`src/rtl/player_pkg.sv`:
```
// Shared types and constants for the player sprite controller.
//   state_t  : player life-cycle state
//   DIR_*    : bit index of each key within the 4-bit direction bus
//   RGB_W    : pixel colour width
package player_pkg;

  typedef enum logic [1:0] {
    ALIVE      = 2'd0,
    EXPLODING  = 2'd1,
    INVINCIBLE = 2'd2,
    DEAD       = 2'd3
  } state_t;

  localparam int DIR_UP    = 0;
  localparam int DIR_DOWN  = 1;
  localparam int DIR_LEFT  = 2;
  localparam int DIR_RIGHT = 3;

  localparam int RGB_W = 12;

endpackage

```
`src/rtl/player_sprite_ctrl_pixel_pipe.sv`:
```
// sprite_pixel_pipe: in-box test, sprite ROM address and the two-stage
// pixel output registers.
// Ports:
//   clk, rst        clock, async active-high reset
//   x, y            current scan pixel
//   p_x, p_y        sprite top-left corner
//   draw_ok         layer may draw this cycle (state-dependent gate)
//   rom_data        ROM word for the address presented one cycle earlier
//   rom_addr        combinational ROM address (don't-care outside the box)
//   pix_en, rgb     registered pixel enable and colour, 2 clk after x/y
module sprite_pixel_pipe
  import player_pkg::*;
#(
  parameter int                COORD_W = 10,
  parameter int                SPR_W   = 50,
  parameter int                SPR_H   = 50,
  parameter int                ADDR_W  = 12,
  parameter logic [RGB_W-1:0]  KEY_RGB = 12'hFFF
) (
  input  logic               clk,
  input  logic               rst,
  input  logic [COORD_W-1:0] x,
  input  logic [COORD_W-1:0] y,
  input  logic [COORD_W-1:0] p_x,
  input  logic [COORD_W-1:0] p_y,
  input  logic               draw_ok,
  input  logic [RGB_W-1:0]   rom_data,
  output logic [ADDR_W-1:0]  rom_addr,
  output logic               pix_en,
  output logic [RGB_W-1:0]   rgb
);

  logic [COORD_W:0]  x_w, y_w, px_w, py_w;
  logic              in_box, in_box_d;
  logic [ADDR_W-1:0] dx_a, dy_a;

  // One extra bit so p_x+SPR_W cannot overflow near the right/bottom edge.
  assign x_w  = {1'b0, x};
  assign y_w  = {1'b0, y};
  assign px_w = {1'b0, p_x};
  assign py_w = {1'b0, p_y};

  assign in_box = (x_w >= px_w) && (x_w < px_w + (COORD_W+1)'(SPR_W)) &&
                  (y_w >= py_w) && (y_w < py_w + (COORD_W+1)'(SPR_H));

  // Modular arithmetic is exact inside the box; outside it nobody looks.
  assign dx_a     = ADDR_W'(x - p_x);
  assign dy_a     = ADDR_W'(y - p_y);
  assign rom_addr = dy_a * ADDR_W'(SPR_W) + dx_a;

  always_ff @(posedge clk or posedge rst) begin
    if (rst) begin
      in_box_d <= 1'b0;
      pix_en   <= 1'b0;
      rgb      <= '0;
    end else begin
      in_box_d <= in_box;
      rgb      <= rom_data;
      pix_en   <= in_box_d && (rom_data != KEY_RGB) && draw_ok;
    end
  end

endmodule

```
`src/rtl/player_sprite_ctrl.sv`:
```
// player_sprite_ctrl: player plane position, lives and explode/respawn FSM,
// driving one sprite layer of the VGA compositor.
// Optional feature macro: PLAYER_SPRITE_BLINK_EN (sprite blinks while
// invincible; when undefined the sprite draws solid).
// Ports:
//   clk, rst        clock, async active-high reset
//   move_tick       1-cycle movement strobe
//   x, y            current scan pixel
//   direction       [0]up [1]down [2]left [3]right
//   hit             collision pulse
//   rom_addr        sprite/explosion ROM address (combinational)
//   rom_sel         0 plane ROM, 1 explosion ROM
//   rom_data        ROM word, 1 cycle after rom_addr
//   p_x, p_y        sprite top-left corner
//   lives           remaining lives
//   alive           ALIVE or INVINCIBLE
//   game_over       DEAD
//   pix_en, rgb     registered pixel enable / colour
//
// state      | meaning
// ALIVE      | normal play, moves, hit starts explosion
// EXPLODING  | explosion sprite, frozen, hit ignored
// INVINCIBLE | respawned, moves, hit ignored
// DEAD       | no lives left, terminal until rst
module player_sprite_ctrl
  import player_pkg::*;
#(
  parameter int               COORD_W    = 10,
  parameter int               SCR_W      = 640,
  parameter int               SCR_H      = 480,
  parameter int               SPR_W      = 50,
  parameter int               SPR_H      = 50,
  parameter int               SPEED      = 1,
  parameter int               LIVES      = 3,
  parameter int               BOOM_TICKS = 64,
  parameter int               INV_TICKS  = 128,
  parameter logic [RGB_W-1:0] KEY_RGB    = 12'hFFF
) (
  input  logic                           clk,
  input  logic                           rst,
  input  logic                           move_tick,
  input  logic [COORD_W-1:0]             x,
  input  logic [COORD_W-1:0]             y,
  input  logic [3:0]                     direction,
  input  logic                           hit,
  output logic [$clog2(SPR_W*SPR_H)-1:0] rom_addr,
  output logic                           rom_sel,
  input  logic [RGB_W-1:0]               rom_data,
  output logic [COORD_W-1:0]             p_x,
  output logic [COORD_W-1:0]             p_y,
  output logic [$clog2(LIVES+1)-1:0]     lives,
  output logic                           alive,
  output logic                           game_over,
  output logic                           pix_en,
  output logic [RGB_W-1:0]               rgb
);

  localparam int ADDR_W  = $clog2(SPR_W*SPR_H);
  localparam int LIVES_W = $clog2(LIVES+1);
  localparam int CNT_W   = $clog2((BOOM_TICKS > INV_TICKS) ? BOOM_TICKS : INV_TICKS);
  localparam int SW      = COORD_W + 2;

  localparam logic [COORD_W-1:0]   SPAWN_X   = COORD_W'((SCR_W - SPR_W) / 2);
  localparam logic [COORD_W-1:0]   SPAWN_Y   = COORD_W'(SCR_H - SPR_H);
  localparam logic signed [SW-1:0] X_MAX     = SW'(SCR_W - SPR_W);
  localparam logic signed [SW-1:0] Y_MAX     = SW'(SCR_H - SPR_H);
  localparam logic signed [SW-1:0] SPD       = SW'(SPEED);
  localparam logic [CNT_W-1:0]     BOOM_LAST = CNT_W'(BOOM_TICKS - 1);
  localparam logic [CNT_W-1:0]     INV_LAST  = CNT_W'(INV_TICKS - 1);

  state_t               state, state_nxt;
  logic [CNT_W-1:0]     cnt, cnt_nxt;
  logic [LIVES_W-1:0]   lives_nxt;
  logic [COORD_W-1:0]   px_nxt, py_nxt, px_mv, py_mv;
  logic signed [SW-1:0] step_x, step_y, nx, ny;
  logic                 draw_ok;

  // Candidate moved position; opposite keys on one axis cancel.
  always_comb begin
    step_x = '0;
    step_y = '0;
    if (direction[DIR_RIGHT] && !direction[DIR_LEFT]) step_x = SPD;
    else if (direction[DIR_LEFT] && !direction[DIR_RIGHT]) step_x = -SPD;
    if (direction[DIR_DOWN] && !direction[DIR_UP]) step_y = SPD;
    else if (direction[DIR_UP] && !direction[DIR_DOWN]) step_y = -SPD;
    nx = $signed({2'b00, p_x}) + step_x;
    ny = $signed({2'b00, p_y}) + step_y;
    if (nx < 0)          px_mv = '0;
    else if (nx > X_MAX) px_mv = X_MAX[COORD_W-1:0];
    else                 px_mv = nx[COORD_W-1:0];
    if (ny < 0)          py_mv = '0;
    else if (ny > Y_MAX) py_mv = Y_MAX[COORD_W-1:0];
    else                 py_mv = ny[COORD_W-1:0];
  end

  always_comb begin
    state_nxt = state;
    cnt_nxt   = cnt;
    lives_nxt = lives;
    px_nxt    = p_x;
    py_nxt    = p_y;
    case (state)
      ALIVE: begin
        // hit takes priority over a same-cycle move
        if (hit) begin
          state_nxt = EXPLODING;
          cnt_nxt   = '0;
          if (lives != '0) lives_nxt = lives - 1'b1;
        end else if (move_tick) begin
          px_nxt = px_mv;
          py_nxt = py_mv;
        end
      end
      EXPLODING: begin
        if (move_tick) begin
          if (cnt == BOOM_LAST) begin
            if (lives != '0) begin
              state_nxt = INVINCIBLE;
              cnt_nxt   = '0;
              px_nxt    = SPAWN_X;
              py_nxt    = SPAWN_Y;
            end else begin
              state_nxt = DEAD;
            end
          end else begin
            cnt_nxt = cnt + 1'b1;
          end
        end
      end
      INVINCIBLE: begin
        if (move_tick) begin
          px_nxt = px_mv;
          py_nxt = py_mv;
          if (cnt == INV_LAST) begin
            state_nxt = ALIVE;
            cnt_nxt   = '0;
          end else begin
            cnt_nxt = cnt + 1'b1;
          end
        end
      end
      default: ;
    endcase
  end

  always_ff @(posedge clk or posedge rst) begin
    if (rst) begin
      state <= ALIVE;
      cnt   <= '0;
      lives <= LIVES_W'(LIVES);
      p_x   <= SPAWN_X;
      p_y   <= SPAWN_Y;
    end else begin
      state <= state_nxt;
      cnt   <= cnt_nxt;
      lives <= lives_nxt;
      p_x   <= px_nxt;
      p_y   <= py_nxt;
    end
  end

  assign rom_sel   = (state == EXPLODING);
  assign alive     = (state == ALIVE) || (state == INVINCIBLE);
  assign game_over = (state == DEAD);

`ifdef PLAYER_SPRITE_BLINK_EN
  // Hidden for 8 ticks out of every 16 while invincible.
  assign draw_ok = (state != DEAD) && !((state == INVINCIBLE) && cnt[3]);
`else
  assign draw_ok = (state != DEAD);
`endif

  sprite_pixel_pipe #(
    .COORD_W (COORD_W),
    .SPR_W   (SPR_W),
    .SPR_H   (SPR_H),
    .ADDR_W  (ADDR_W),
    .KEY_RGB (KEY_RGB)
  ) u_pipe (
    .clk      (clk),
    .rst      (rst),
    .x        (x),
    .y        (y),
    .p_x      (p_x),
    .p_y      (p_y),
    .draw_ok  (draw_ok),
    .rom_data (rom_data),
    .rom_addr (rom_addr),
    .pix_en   (pix_en),
    .rgb      (rgb)
  );

endmodule

```
`config.mk`:
```
export PLATFORM = asap7
export DESIGN_NAME = player_sprite_ctrl
export DESIGN_NICKNAME = d
export VERILOG_FILES = /design/src/rtl/player_pkg.sv /design/src/rtl/player_sprite_ctrl_pixel_pipe.sv /design/src/rtl/player_sprite_ctrl.sv
export SDC_FILE = /design/constraint.sdc
export NUM_CORES = 1
export LEC_CHECK = 0
export BUFFER_PORTS_ARGS = -buffer_cell BUFx2_ASAP7_75t_R
export CAP_MARGIN = 20
export CORE_ASPECT_RATIO = 0.75
export CORE_MARGIN = 1.5
export CORE_UTILIZATION = 60
export CORNER = BC
export CTS_BUF_LIST = BUFx16f_ASAP7_75t_R
export DETAILED_ROUTE_END_ITERATION = 16
export PLACE_DENSITY_LB_ADDON = 0.15
export SETUP_SLACK_MARGIN = 30.0
export SLEW_MARGIN = 20
export SYNTH_ARGS = -nofsm -noshare
export SYNTH_HDL_FRONTEND = slang
export SYNTH_SLANG_ARGS = --single-unit
```
`constraint.sdc`:
```
# times in ps, capacitances in fF
create_clock -name clk -period 1580 [get_ports clk]
set_input_delay 237 -clock clk [delete_from_list [all_inputs] [get_ports clk]]
set_output_delay 237 -clock clk [all_outputs]
set_load 0.5 [all_outputs]
```
`asap7_excerpts/config.mk`:
```
# Excerpt of asap7/config.mk
# The design's config.mk overrides what is set with ?=.
export DONT_USE_CELLS          = *x1p*_ASAP7* *xp*_ASAP7*
export DONT_USE_CELLS          += SDF* ICG*
export IO_PLACER_H             ?= M4
export IO_PLACER_V             ?= M5
export PLACE_DENSITY ?= 0.60
export MIN_ROUTING_LAYER       ?= M2
export MIN_CLK_ROUTING_LAYER   ?= M4
export MAX_ROUTING_LAYER       ?= M7
```
`asap7_excerpts/tech.lef`:
```
# Excerpt of asap7/lef/asap7_tech_1x_201209.lef
LAYER M2
  TYPE ROUTING ;
  DIRECTION HORIZONTAL ;
  WIDTH 0.018 ;
  PITCH 0.045 0.036 ;
END M2
LAYER M3
  TYPE ROUTING ;
  DIRECTION VERTICAL ;
  PITCH 0.036 ;
  WIDTH 0.018 ;
END M3
LAYER M4
  TYPE ROUTING ;
  DIRECTION HORIZONTAL ;
  PITCH 0.048 ;
  WIDTH 0.024 ;
END M4
LAYER M5
  TYPE ROUTING ;
  DIRECTION VERTICAL ;
  PITCH 0.048 ;
  WIDTH 0.024 ;
END M5
LAYER M6
  TYPE ROUTING ;
  DIRECTION HORIZONTAL ;
  PITCH 0.064 ;
  WIDTH 0.032 ;
END M6
LAYER M7
  TYPE ROUTING ;
  DIRECTION VERTICAL ;
  PITCH 0.064 ;
  WIDTH 0.032 ;
  TYPE ROUTING ;
  DIRECTION VERTICAL ;
END M7
# Excerpt of asap7/lef/asap7sc7p5t_28_R_1x_220121a.lef
SITE asap7sc7p5t
  CLASS CORE ;
  SIZE 0.054 BY 0.270 ;
END asap7sc7p5t
```
`asap7_excerpts/setRC.tcl`:
```
# Excerpt of asap7/setRC.tcl
# Resistance in kohm and capacitance in fF, per um of wire. Final timing uses extracted values instead.
set_layer_rc -layer M2 -resistance 4.62311E-02 -capacitance 1.84542E-01
set_layer_rc -layer M3 -resistance 3.63251E-02 -capacitance 1.53955E-01
set_layer_rc -layer M4 -resistance 2.03083E-02 -capacitance 1.89434E-01
set_layer_rc -layer M5 -resistance 1.93005E-02 -capacitance 1.71593E-01
set_layer_rc -layer M6 -resistance 1.18619E-02 -capacitance 1.76146E-01
set_layer_rc -layer M7 -resistance 1.25311E-02 -capacitance 1.47030E-01
set_wire_rc -signal -resistance 3.23151E-02 -capacitance 1.73323E-01
set_wire_rc -clock -resistance 5.13971E-02 -capacitance 1.44549E-01
```
`asap7_excerpts/cells.lib`:
```
/* Excerpt of the cell library that the flow read, with its values unchanged. Cells: for some kinds
   of gate, the type with the most instances after synthesis of the first run. Some cells of the
   worst setup path after synthesis of the first run are included. Delay tables are given for some
   arcs of that path, cut to the rows and columns near its slews and loads. Where several tables fit
   an arc's edges, the slowest sets its delay; tables that set no delay on this path are left out.
   Further tables are examples, with their first few index points only. Units and nominal
   conditions, the same in each file, are given once. Everything else is left out. */
/* asap7/lib/NLDM/asap7sc7p5t_AO_RVT_FF_nldm_211120.lib.gz */
library (asap7sc7p5t_AO_RVT_FF_nldm_211120) {
  delay_model : table_lookup;
  capacitive_load_unit (1,ff);
  leakage_power_unit : "1pW";
  time_unit : "1ps";
  voltage_unit : "1V";
  nom_temperature : 0;
  nom_voltage : 0.77;
  operating_conditions (PVT_0P77V_0C) {
    process : 1;
    temperature : 0;
    voltage : 0.77;
  }
  lu_table_template (delay_template_7x7_x1) {
    variable_1 : input_net_transition;
    variable_2 : total_output_net_capacitance;
  }
  cell (AOI211x1_ASAP7_75t_R) {
    area : 0.17496;
    pin (Y) {
      direction : output;
      function : "(!A1 * !B * !C) + (!A2 * !B * !C)";
      timing () {
        related_pin : "A1";
        timing_sense : negative_unate;
        timing_type : combinational;
        cell_fall (delay_template_7x7_x1) {
          index_1 ("10, 20");
          index_2 ("0.72, 1.44, 2.88");
          values ( \
            "12.0943, 15.143, 21.05", \
            "13.9119, 17.0942, 22.98" \
          );
        }
      }
    }
    pin (A1) {
      direction : input;
      capacitance : 0.91577;
    }
    pin (A2) {
      direction : input;
      capacitance : 0.997;
    }
    pin (B) {
      direction : input;
      capacitance : 0.975073;
    }
    pin (C) {
      direction : input;
      capacitance : 1.05968;
    }
  }
}
/* asap7/lib/NLDM/asap7sc7p5t_INVBUF_RVT_FF_nldm_220122.lib.gz */
library (asap7sc7p5t_INVBUF_RVT_FF_nldm_211120) {
  lu_table_template (delay_template_7x7_x1) {
    variable_1 : input_net_transition;
    variable_2 : total_output_net_capacitance;
  }
  cell (BUFx2_ASAP7_75t_R) {
    area : 0.0729;
    pin (Y) {
      direction : output;
      function : "A";
      timing () {
        related_pin : "A";
        timing_sense : positive_unate;
        timing_type : combinational;
        cell_fall (delay_template_7x7_x1) {
          index_1 ("40, 80");
          index_2 ("2.88, 5.76, 11.52, 23.04");
          values ( \
            "25.2633, 29.1814, 36.1697, 49.6531", \
            "32.0679, 36.0939, 43.2757, 56.7233" \
          );
        }
      }
    }
    pin (A) {
      direction : input;
      capacitance : 0.577042;
    }
  }
  cell (INVx1_ASAP7_75t_R) {
    area : 0.04374;
    leakage_power () {
      value : 32.6162;
    }
    pin (Y) {
      direction : output;
      function : "!A";
    }
    pin (A) {
      direction : input;
      capacitance : 0.683716;
    }
  }
}
/* asap7/lib/NLDM/asap7sc7p5t_SIMPLE_RVT_FF_nldm_211120.lib.gz */
library (asap7sc7p5t_SIMPLE_RVT_FF_nldm_250407) {
  lu_table_template (delay_template_7x7) {
    variable_1 : input_net_transition;
    variable_2 : total_output_net_capacitance;
  }
  power_lut_template (power_template_7x7) {
    variable_1 : input_transition_time;
    variable_2 : total_output_net_capacitance;
  }
  cell (FAx1_ASAP7_75t_R) {
    area : 0.20412;
    pin (CON) {
      direction : output;
      function : "(!A * !B) + (!A * !CI) + (!B * !CI)";
      timing () {
        related_pin : "B";
        timing_sense : negative_unate;
        timing_type : combinational;
        when : "(!A * CI)";
        cell_rise (delay_template_7x7) {
          index_1 ("10, 20, 40");
          index_2 ("0.72, 1.44");
          values ( \
            "16.3148, 20.2073", \
            "19.2649, 23.1567", \
            "24.4961, 29.095" \
          );
        }
      }
    }
    pin (SN) {
      direction : output;
      function : "(A * B * !CI) + (A * !B * CI) + (!A * B * CI) + (!A * !B * !CI)";
    }
    pin (A) {
      direction : input;
      capacitance : 2.04328;
    }
    pin (B) {
      direction : input;
      capacitance : 2.24198;
    }
    pin (CI) {
      direction : input;
      capacitance : 1.65129;
    }
  }
  cell (NAND2x1_ASAP7_75t_R) {
    area : 0.08748;
    pin (Y) {
      direction : output;
      function : "(!A) + (!B)";
      timing () {
        related_pin : "A";
        timing_sense : negative_unate;
        timing_type : combinational;
        cell_rise (delay_template_7x7) {
          index_1 ("10, 20, 40");
          index_2 ("0.72, 1.44");
          values ( \
            "9.39398, 11.4082", \
            "12.2943, 14.6909", \
            "16.4925, 19.5726" \
          );
        }
      }
    }
    pin (A) {
      direction : input;
      capacitance : 1.07898;
    }
    pin (B) {
      direction : input;
      capacitance : 1.08055;
    }
  }
  cell (OR3x1_ASAP7_75t_R) {
    area : 0.08748;
    pin (Y) {
      direction : output;
      function : "(A) + (B) + (C)";
      timing () {
        related_pin : "C";
        timing_sense : positive_unate;
        timing_type : combinational;
        cell_fall (delay_template_7x7) {
          index_1 ("10, 20, 40");
          index_2 ("0.72, 1.44");
          values ( \
            "20.6325, 23.1986", \
            "22.3352, 24.8895", \
            "24.8863, 27.5249" \
          );
        }
      }
    }
    pin (A) {
      direction : input;
      capacitance : 0.653695;
    }
    pin (B) {
      direction : input;
      capacitance : 0.613187;
    }
    pin (C) {
      direction : input;
      capacitance : 0.646268;
    }
  }
  cell (XNOR2x2_ASAP7_75t_R) {
    area : 0.16038;
    cell_leakage_power : 154.365;
    leakage_power () {
      value : 154.365;
    }
    pin (Y) {
      direction : output;
      function : "(A * B) + (!A * !B)";
      timing () {
        related_pin : "B";
        timing_sense : non_unate;
        timing_type : combinational;
        cell_rise (delay_template_7x7) {
          index_1 ("5, 10, 20");
          index_2 ("1.44, 2.88");
          values ( \
            "20.2804, 22.5535", \
            "21.748, 24.0141", \
            "24.3823, 26.647" \
          );
        }
      }
      internal_power () {
        related_pin : "B";
        rise_power (power_template_7x7) {
          index_1 ("5, 10, 20");
          index_2 ("1.44, 2.88");
          values ( \
            "1.28126, 1.30148", \
            "1.26902, 1.28803", \
            "1.2616, 1.28099" \
          );
        }
      }
    }
    pin (A) {
      direction : input;
      capacitance : 1.08224;
    }
    pin (B) {
      direction : input;
      capacitance : 1.01434;
    }
  }
}
/* asap7/lib/NLDM/asap7sc7p5t_SEQ_RVT_FF_nldm_220123.lib */
library (asap7sc7p5t_SEQ_RVT_FF_nldm_220123) {
  power_lut_template (passive_power_template_7x1) {
    variable_1 : input_transition_time;
  }
  cell (DFFASRHQNx1_ASAP7_75t_R) {
    area : 0.37908;
    leakage_power () {
      value : 190.671;
    }
    pin (QN) {
      direction : output;
      function : "IQN";
    }
    pin (CLK) {
      direction : input;
      capacitance : 0.503152;
      internal_power () {
        when : "(!D * !RESETN * !SETN * !QN)";
        rise_power (passive_power_template_7x1) {
          index_1 ("5, 10, 20");
          values ( \
            "0.3345, 0.32966, 0.324972" \
          );
        }
      }
    }
    pin (D) {
      direction : input;
      capacitance : 0.623429;
    }
    pin (RESETN) {
      direction : input;
      capacitance : 0.802909;
    }
    pin (SETN) {
      direction : input;
      capacitance : 1.16446;
    }
    ff (IQN,IQNN) {
      clear : "!SETN";
      clocked_on : "CLK";
      next_state : "!D";
      preset : "!RESETN";
    }
  }
}
```
* Use of the excerpt's cells after synthesis of the first run *
cells by type
  cell              count  area (µm²)
  INVx1             94     4.112
  XNOR2x2           58     9.302
  DFFASRHQNx1       44     16.680
  FAx1              24     4.899
  OR3x1             19     1.662
  BUFx2             18     1.312
  NAND2x1           17     1.487
  AOI211x1          5      0.875
  other types (38)  331    36.960
  all cells         610    77.289

* Worst setup path after synthesis of the first run, arc by arc *
Ideal clock, no wire load.

start of the path
  path type = input port to output port
  arrival at the input port = 237.0 ps

arc by arc
  cell      pins       transitions   slew at the input (ps)  fanout  load (fF)  cell delay (ps)
  NOR2x1    B -> Y     rise -> fall  0.0                     2       2.34       8.2
  INVx1     A -> Y     fall -> rise  16.2                    1       1.65       11.1
  FAx1      CI -> SN   rise -> fall  14.0                    2       2.62       52.8
  BUFx2     A -> Y     fall -> fall  45.2                    8       6.92       31.5
  NAND2x1   A -> Y     fall -> rise  21.0                    2       1.14       13.9
  OR2x2     B -> Y     rise -> rise  15.2                    2       1.26       16.2
  OA21x2    B -> Y     rise -> rise  7.8                     1       1.01       16.0
  XNOR2x2   B -> Y     rise -> rise  8.2                     1       1.01       20.5
  XNOR2x2   B -> Y     rise -> fall  7.9                     1       2.24       26.7
  FAx1      B -> CON   fall -> rise  11.2                    2       1.34       20.0
  INVx1     A -> Y     rise -> fall  31.7                    1       1.65       12.6
  FAx1      CI -> CON  fall -> rise  15.4                    4       2.83       27.9
  INVx1     A -> Y     rise -> fall  47.5                    2       1.62       14.4
  NAND2x1   A -> Y     fall -> rise  18.1                    1       0.91       12.4
  AOI211x1  A1 -> Y    rise -> fall  19.5                    1       0.65       13.5
  OR3x1     C -> Y     fall -> fall  17.2                    1       1.08       23.1
  XOR2x2    B -> Y     fall -> rise  10.4                    2       1.76       26.1
  INVx1     A -> Y     rise -> fall  10.0                    1       2.04       9.4
  FAx1      A -> CON   fall -> rise  12.3                    1       1.08       17.8
  XNOR2x2   A -> Y     rise -> fall  29.7                    1       0.92       28.9
  XNOR2x2   B -> Y     fall -> rise  8.2                     1       0.50       19.7

end of the path
  arrival = 659.8 ps
  required time = 1343.0 ps
  slack = 683.2 ps

==> results of run 1 <==
final cells by class:
type                    count  area, sq um
clock buffers               5         1.60
clock inverters             3        0.175
fillers                   680         36.4
inverters                  98         4.34
multi-input cells         439         53.8
flip-flops and latches     44         16.7
well taps                  70         2.04
tie cells                  45         1.97
repair buffers             89         6.50
per-layer routing:
metal  GRT usage  part of all wire  vias up
M5        0.0192             0.039        0
M2         0.223              0.36     3234
M6             0                 0        0
M7             0                 0        -
M3         0.178              0.48      465
M1             -                 -     2192
M4        0.0234              0.12       69
stage by stage:
stage / hold slack (ps) / setup slack, ps / area (sq um) / util / std cells
2_1_floorplan: 38.8 / 683 / 79.2 / - / 653
3_3_place_gp: 40.3 / 548 / 85.3 / 0.691 / 785
3_5_place_dp: 40.4 / 536 / 85.3 / 0.691 / 785
4_1_cts: 41.0 / 536 / 87.1 / 0.705 / 793
5_1_grt: 43.3 / 518 / 87.1 / 0.705 / 793
6_report: 40.9 / 539 / 87.1 / 0.705 / 793
logic make-up (layout without fill, tap and decap cells):
| kind of cell | after synthesis | after routing | share of synthesized area |
|---|---|---|---|
| compound gates | 151 | 151 | 0.228 |
| xor+xnor | 77 | 77 | 0.161 |
| fa+ha+maj | 56 | 56 | 0.118 |
| buf+inv | 125 | 195 | 0.0872 |
| flops | 44 | 44 | 0.216 |
| other cells | 2 | 45 | 0.00113 |
| simple gates | 155 | 155 | 0.189 |
registers in the layout (all words and copies together) (netlist names):
signal           flops
cnt                  7
u_pipe.rgb          12
lives                2
u_pipe.in_box_d      1
p_y                  9
p_x                 10
u_pipe.pix_en        1
state                2
cell usage after synthesis (5+ instances only):
library cell / count
INVx1: 94
XNOR2x2: 58
DFFASRHQNx1: 44
AO21x1: 36
MAJx2: 32
OA21x2: 29
AND2x2: 26
FAx1: 24
AND3x1: 23
OR2x2: 20
OR3x1: 19
BUFx2: 18
NOR2x1: 18
NAND2x1: 17
OA211x2: 14
OAI21x1: 14
AO32x1: 11
AOI21x1: 11
XOR2x2: 10
XNOR2x1: 9
AND4x1: 8
OR4x1: 8
AO22x1: 6
OA22x2: 6
AOI211x1: 5
AOI221x1: 5
BUFx6f: 5
worst max path at each step:
stage | end | start | slack [ps]
after detailed placement | rom_addr[10] | y[0] | 536
final | rom_addr[10] | y[0] | 539
after CTS | rom_addr[10] | y[0] | 536
after floorplan | rom_addr[10] | y[0] | 683
after global routing | rom_addr[10] | y[0] | 518
after global placement | rom_addr[10] | y[0] | 548
==> reports/results.ini, run 1 <==
[status]
status = complete, no violations

[synth]
synth_cell_type_count = 46
ys_ff_latch = 44
synth_top_cell_by_area = DFFASRHQNx1
synth_ff_type = DFFASRHQNx1
synth.area.top_cells = DFFASRHQNx1, XNOR2x2, FAx1
yosysTopAreaCellShare = 0.216
yosysSeqAreaShare = 0.216
syn_inst = 610
syn_area_sq_um = 77.3
yosys_warnings = 1
avgSynthCellArea_sq_um = 0.127
async_reset_ff_frac = 1.00

[global_routing]
grt_pass1_wl_um = 2570
grt_max_degree = 45
grt_pass1_vias = 5333
grt.overflow.total = 0
grt_usage = 0.0912

[worst_setup_path]
required_ps = 1343
critPathTopFamily = adder cells
worstSetupEndpointType = output pin
crit_cells = 22
reg2regPathDepth = 15
slowest_delay_ps = 142
path_buf_inv = 6
crit_type = in2out
crit_fanout = 9
crit_chain = BUFx2 -> NOR2x1 -> INVx1 -> FAx1 -> NAND2x1 -> OR2x2 -> OA21x2 -> XNOR2x2 -> XNOR2x2 -> FAx1 -> INVx1 -> FAx1 -> INVx1 -> NAND2x1 -> AOI211x1 -> OR3x1 -> XOR2x2 -> INVx1 -> FAx1 -> XNOR2x2 -> XNOR2x2 -> BUFx2
cp_slowest_cell = FAx1
rrSetupSlack_ps = 1145
worst_r2r_endpoint = p_y[7]
cp-start-kind = input port
worstPathArrival_ps = 804
rr_startpoint = p_y[1]

[timing]
slew_headroom = 0.323
rsz0062_at_grt = false
tns_ps = 0
period_share = 0.659
hold_viol = 0
min_period_ps = 1041
max_freq_mhz = 961
setup_viol = 0
maxSlewViolCount = 0
fin_skew_ps = 3.13
tightest_slew_ps = 217

[clocking]
cts_resized = 0
cts_buffer_depth = 2
path_clk_slew_ps = 10
cts.sinks = 44
cts_tree = built
numCtsBuffers = 5
cts-root-buf = BUFx16f
cts_setup_buffers = 0
clkLatencyLatePin_ps = 33
h-tree-depth = 2
holdBufCountCts = 0

[floorplanning]
die_h_um = 12.8
initial_utilization = 0.626
fp-row-count = 35
die_x_um = 16.1
die-area_sq_um = 207
ios = 90
coreArea_sq_um = 123

[finish]
syn_to_final_growth_pct = 12.7
antenna_cells = 0
fin_nets = 786
layout_commonest_cell = INVx1
drive_above_1_share = 0.425
final_cell_mix = INVx1, BUFx2, XNOR2x2, DFFASRHQNx1, TIEHIx1

[min_path]
min_delay_path_depth = 1
min_to = cnt[2]
holdCritPathClass = reg2reg
min_from = cnt[2]

[place]
io_buffers = 88
hpwl_um = 1290
gp_congestion = 0.565

[routing]
drc = 0
vias = 5960
wl_m3_um = 750
post_drt_wl_per_cell_um = 1.97
drt-pass1-iter-count = 4
routed_wl_um = 1570
first_iter_violations = 190
drtAntennaViolNets = 0
viasPerCell = 7.52
m4_length_um = 186
drt-m2-wl_um = 568

[job]
drv_cap = 0

Power of run 1 is not shown: default switching activity piles up to over one toggle a cycle in this logic, so the estimate is an artifact.
==> run 2: changes to the inputs <==
--- a/config.mk
+++ b/config.mk
@@ -9,7 +9,7 @@
 export CAP_MARGIN = 20
 export CORE_ASPECT_RATIO = 0.75
 export CORE_MARGIN = 1.5
-export CORE_UTILIZATION = 60
+export CORE_UTILIZATION = 59
 export CORNER = BC
 export CTS_BUF_LIST = BUFx16f_ASAP7_75t_R
 export DETAILED_ROUTE_END_ITERATION = 16
==> constraint.sdc (replaced) <==
# times in ps, capacitances in fF
create_clock -name clk -period 1002 [get_ports clk]
set_input_delay 150.3 -clock clk [delete_from_list [all_inputs] [get_ports clk]]
set_output_delay 150.3 -clock clk [all_outputs]
set_load 0.5 [all_outputs]
==> run 2 against run 1 <==
- worst setup slack got worse by 400 ps
- first-iteration DRC count is 30% lower
- clock skew fell by 0.29 ps
- cell area grew 0.13%
- cell count increased by 0.25%
- sequential cell count is the same
- core utilization is 2.4 points lower
- via count shrank 2.0%
- die area grew 1.3%
==> reports/results.ini, run 2 (same netlist as run 1, synthesis figures left out) <==
[clocking]
clkLatencyLatePin_ps = 33
path_clk_slew_ps = 10
cts_tree = built
holdBufCountCts = 0
cts_resized = 0
cts.sinks = 44
numCtsBuffers = 5
h-tree-depth = 2
cts-root-buf = BUFx16f
cts_setup_buffers = 0
cts_buffer_depth = 2

[timing]
hold_viol = 0
rsz0062_at_grt = false
tightest_slew_ps = 213
maxSlewViolCount = 0
max_freq_mhz = 1150
setup_viol = 0
slew_headroom = 0.334
fin_skew_ps = 2.85
min_period_ps = 868
period_share = 0.866
tns_ps = 0

[worst_setup_path]
rrSetupSlack_ps = 566
crit_chain = BUFx2 -> NOR2x1 -> INVx1 -> FAx1 -> NAND2x1 -> OR2x2 -> OA21x2 -> XNOR2x2 -> XNOR2x2 -> FAx1 -> INVx1 -> FAx1 -> INVx1 -> NAND2x1 -> AOI211x1 -> OR3x1 -> XOR2x2 -> INVx1 -> FAx1 -> XNOR2x2 -> XNOR2x2 -> BUFx2
worstPathArrival_ps = 718
cp-startpoint = y[0]
cp-start-kind = input port
worstSetupEndpointType = output pin
cp-endpoint = rom_addr[10]
slowest_delay_ps = 142
crit_type = in2out
reg2regPathDepth = 15
rr_startpoint = p_y[1]
cp_slowest_cell = FAx1
crit_cells = 22
critPathTopFamily = adder cells
crit_fanout = 9
worst_r2r_endpoint = p_y[7]
path_buf_inv = 6
required_ps = 852

[place]
hpwl_um = 1290
gp_congestion = 0.565
io_buffers = 88

[finish]
top_register = u_pipe.rgb
final_cell_mix = INVx1, BUFx2, XNOR2x2, DFFASRHQNx1, TIEHIx1
largest_reg_flops = 12
largestRegisters = u_pipe.rgb (12), p_x (10), p_y (9)
n_fill_cell = 693
antenna_cells = 0
drive_above_1_share = 0.425
layout_commonest_cell = INVx1
fin_nets = 786
syn_to_final_growth_pct = 12.8

[routing]
post_drt_wl_per_cell_um = 1.95
routed_wl_um = 1550
wl_m3_um = 724
vias = 5839
m4_length_um = 178
drc = 0
drtAntennaViolNets = 0
top_layer = M5
drt-m2-wl_um = 579
drt-pass1-iter-count = 4
viasPerCell = 7.34
first_iter_violations = 133

[floorplanning]
die_x_um = 16.2
initial_utilization = 0.603
die_h_um = 12.9
die-area_sq_um = 209
coreArea_sq_um = 128
fp-row-count = 36
ios = 90

[global_routing]
grt.overflow.total = 0
grt_usage = 0.0912
grt_pass1_wl_um = 2560
grt_max_degree = 25
grt_pass1_vias = 5352

[min_path]
holdCritPathClass = reg2reg
min_from = u_pipe.in_box_d

[job]
drv_cap = 0

[status]
status = complete, no violations

==> run 2: changes by cell type in the layout (fill, tap and decap cells not counted) <==
cell / delta
INVx2: -2
INVx5: +1
INVx3: +1
==> run 2: cell type report <==
type                            count  area (sq um)  area share
Timing Repair Buffer               89          6.50      0.0746
Tie cell                           45          1.97      0.0226
Clock inverter                      3         0.233     0.00267
Inverter                           98          4.34      0.0498
Multi-Input combinational cell    439          53.8       0.617
Tap cell                           72          2.10      0.0241
Sequential cell                    44          16.7       0.191
Clock buffer                        5          1.60      0.0184
==> run 2: metrics by stage <==
stage | hold WS (ps) | setup WS (ps) | util | cell area, sq um | std cells
6_report | 40.6 | 134 | 0.681 | 87.2 | 795
5_1_grt | 42.4 | 112 | 0.681 | 87.2 | 795
4_1_cts | 40.9 | 134 | 0.681 | 87.2 | 795
3_5_place_dp | 40.8 | 134 | 0.667 | 85.4 | 787
3_3_place_gp | 39.8 | 148 | 0.667 | 85.4 | 787
2_1_floorplan | 38.8 | 279 | - | 79.2 | 653
==> run 2: layer usage <==
| layer | GRT usage | up-vias |
|---|---|---|
| M1 | - | 2195 |
| M3 | 0.173 | 415 |
| M4 | 0.0263 | 73 |
| M6 | 0 | 0 |
| M5 | 0.0263 | 0 |
| M7 | 0 | - |
| M2 | 0.220 | 3156 |
==> run 2: worst register-to-register path, stage by stage, from the launching register on <==
cell,delay [ps]
DFFASRHQNx1,69
INVx1,48
FAx1,35
INVx1,18
FAx1,30
OR3x1,29
AOI21x1,10
AO21x1,14
XNOR2x2,27
AO21x1,19
AND2x2,16
MAJx2,19
AO32x1,25
AOI221x1,24
OA21x2,30
AOI221x1,15
==> run 2: worst min-delay path by stage <==
stage,to,cells past startpoint,slack [ps]
2_1_floorplan,cnt[3],1,39
3_3_place_gp,cnt[3],1,40
3_5_place_dp,cnt[3],1,41
4_1_cts,u_pipe.pix_en,2,41
5_1_grt,cnt[3],1,42
6_report,u_pipe.pix_en,2,41
Power of run 2 is left out for the same reason.
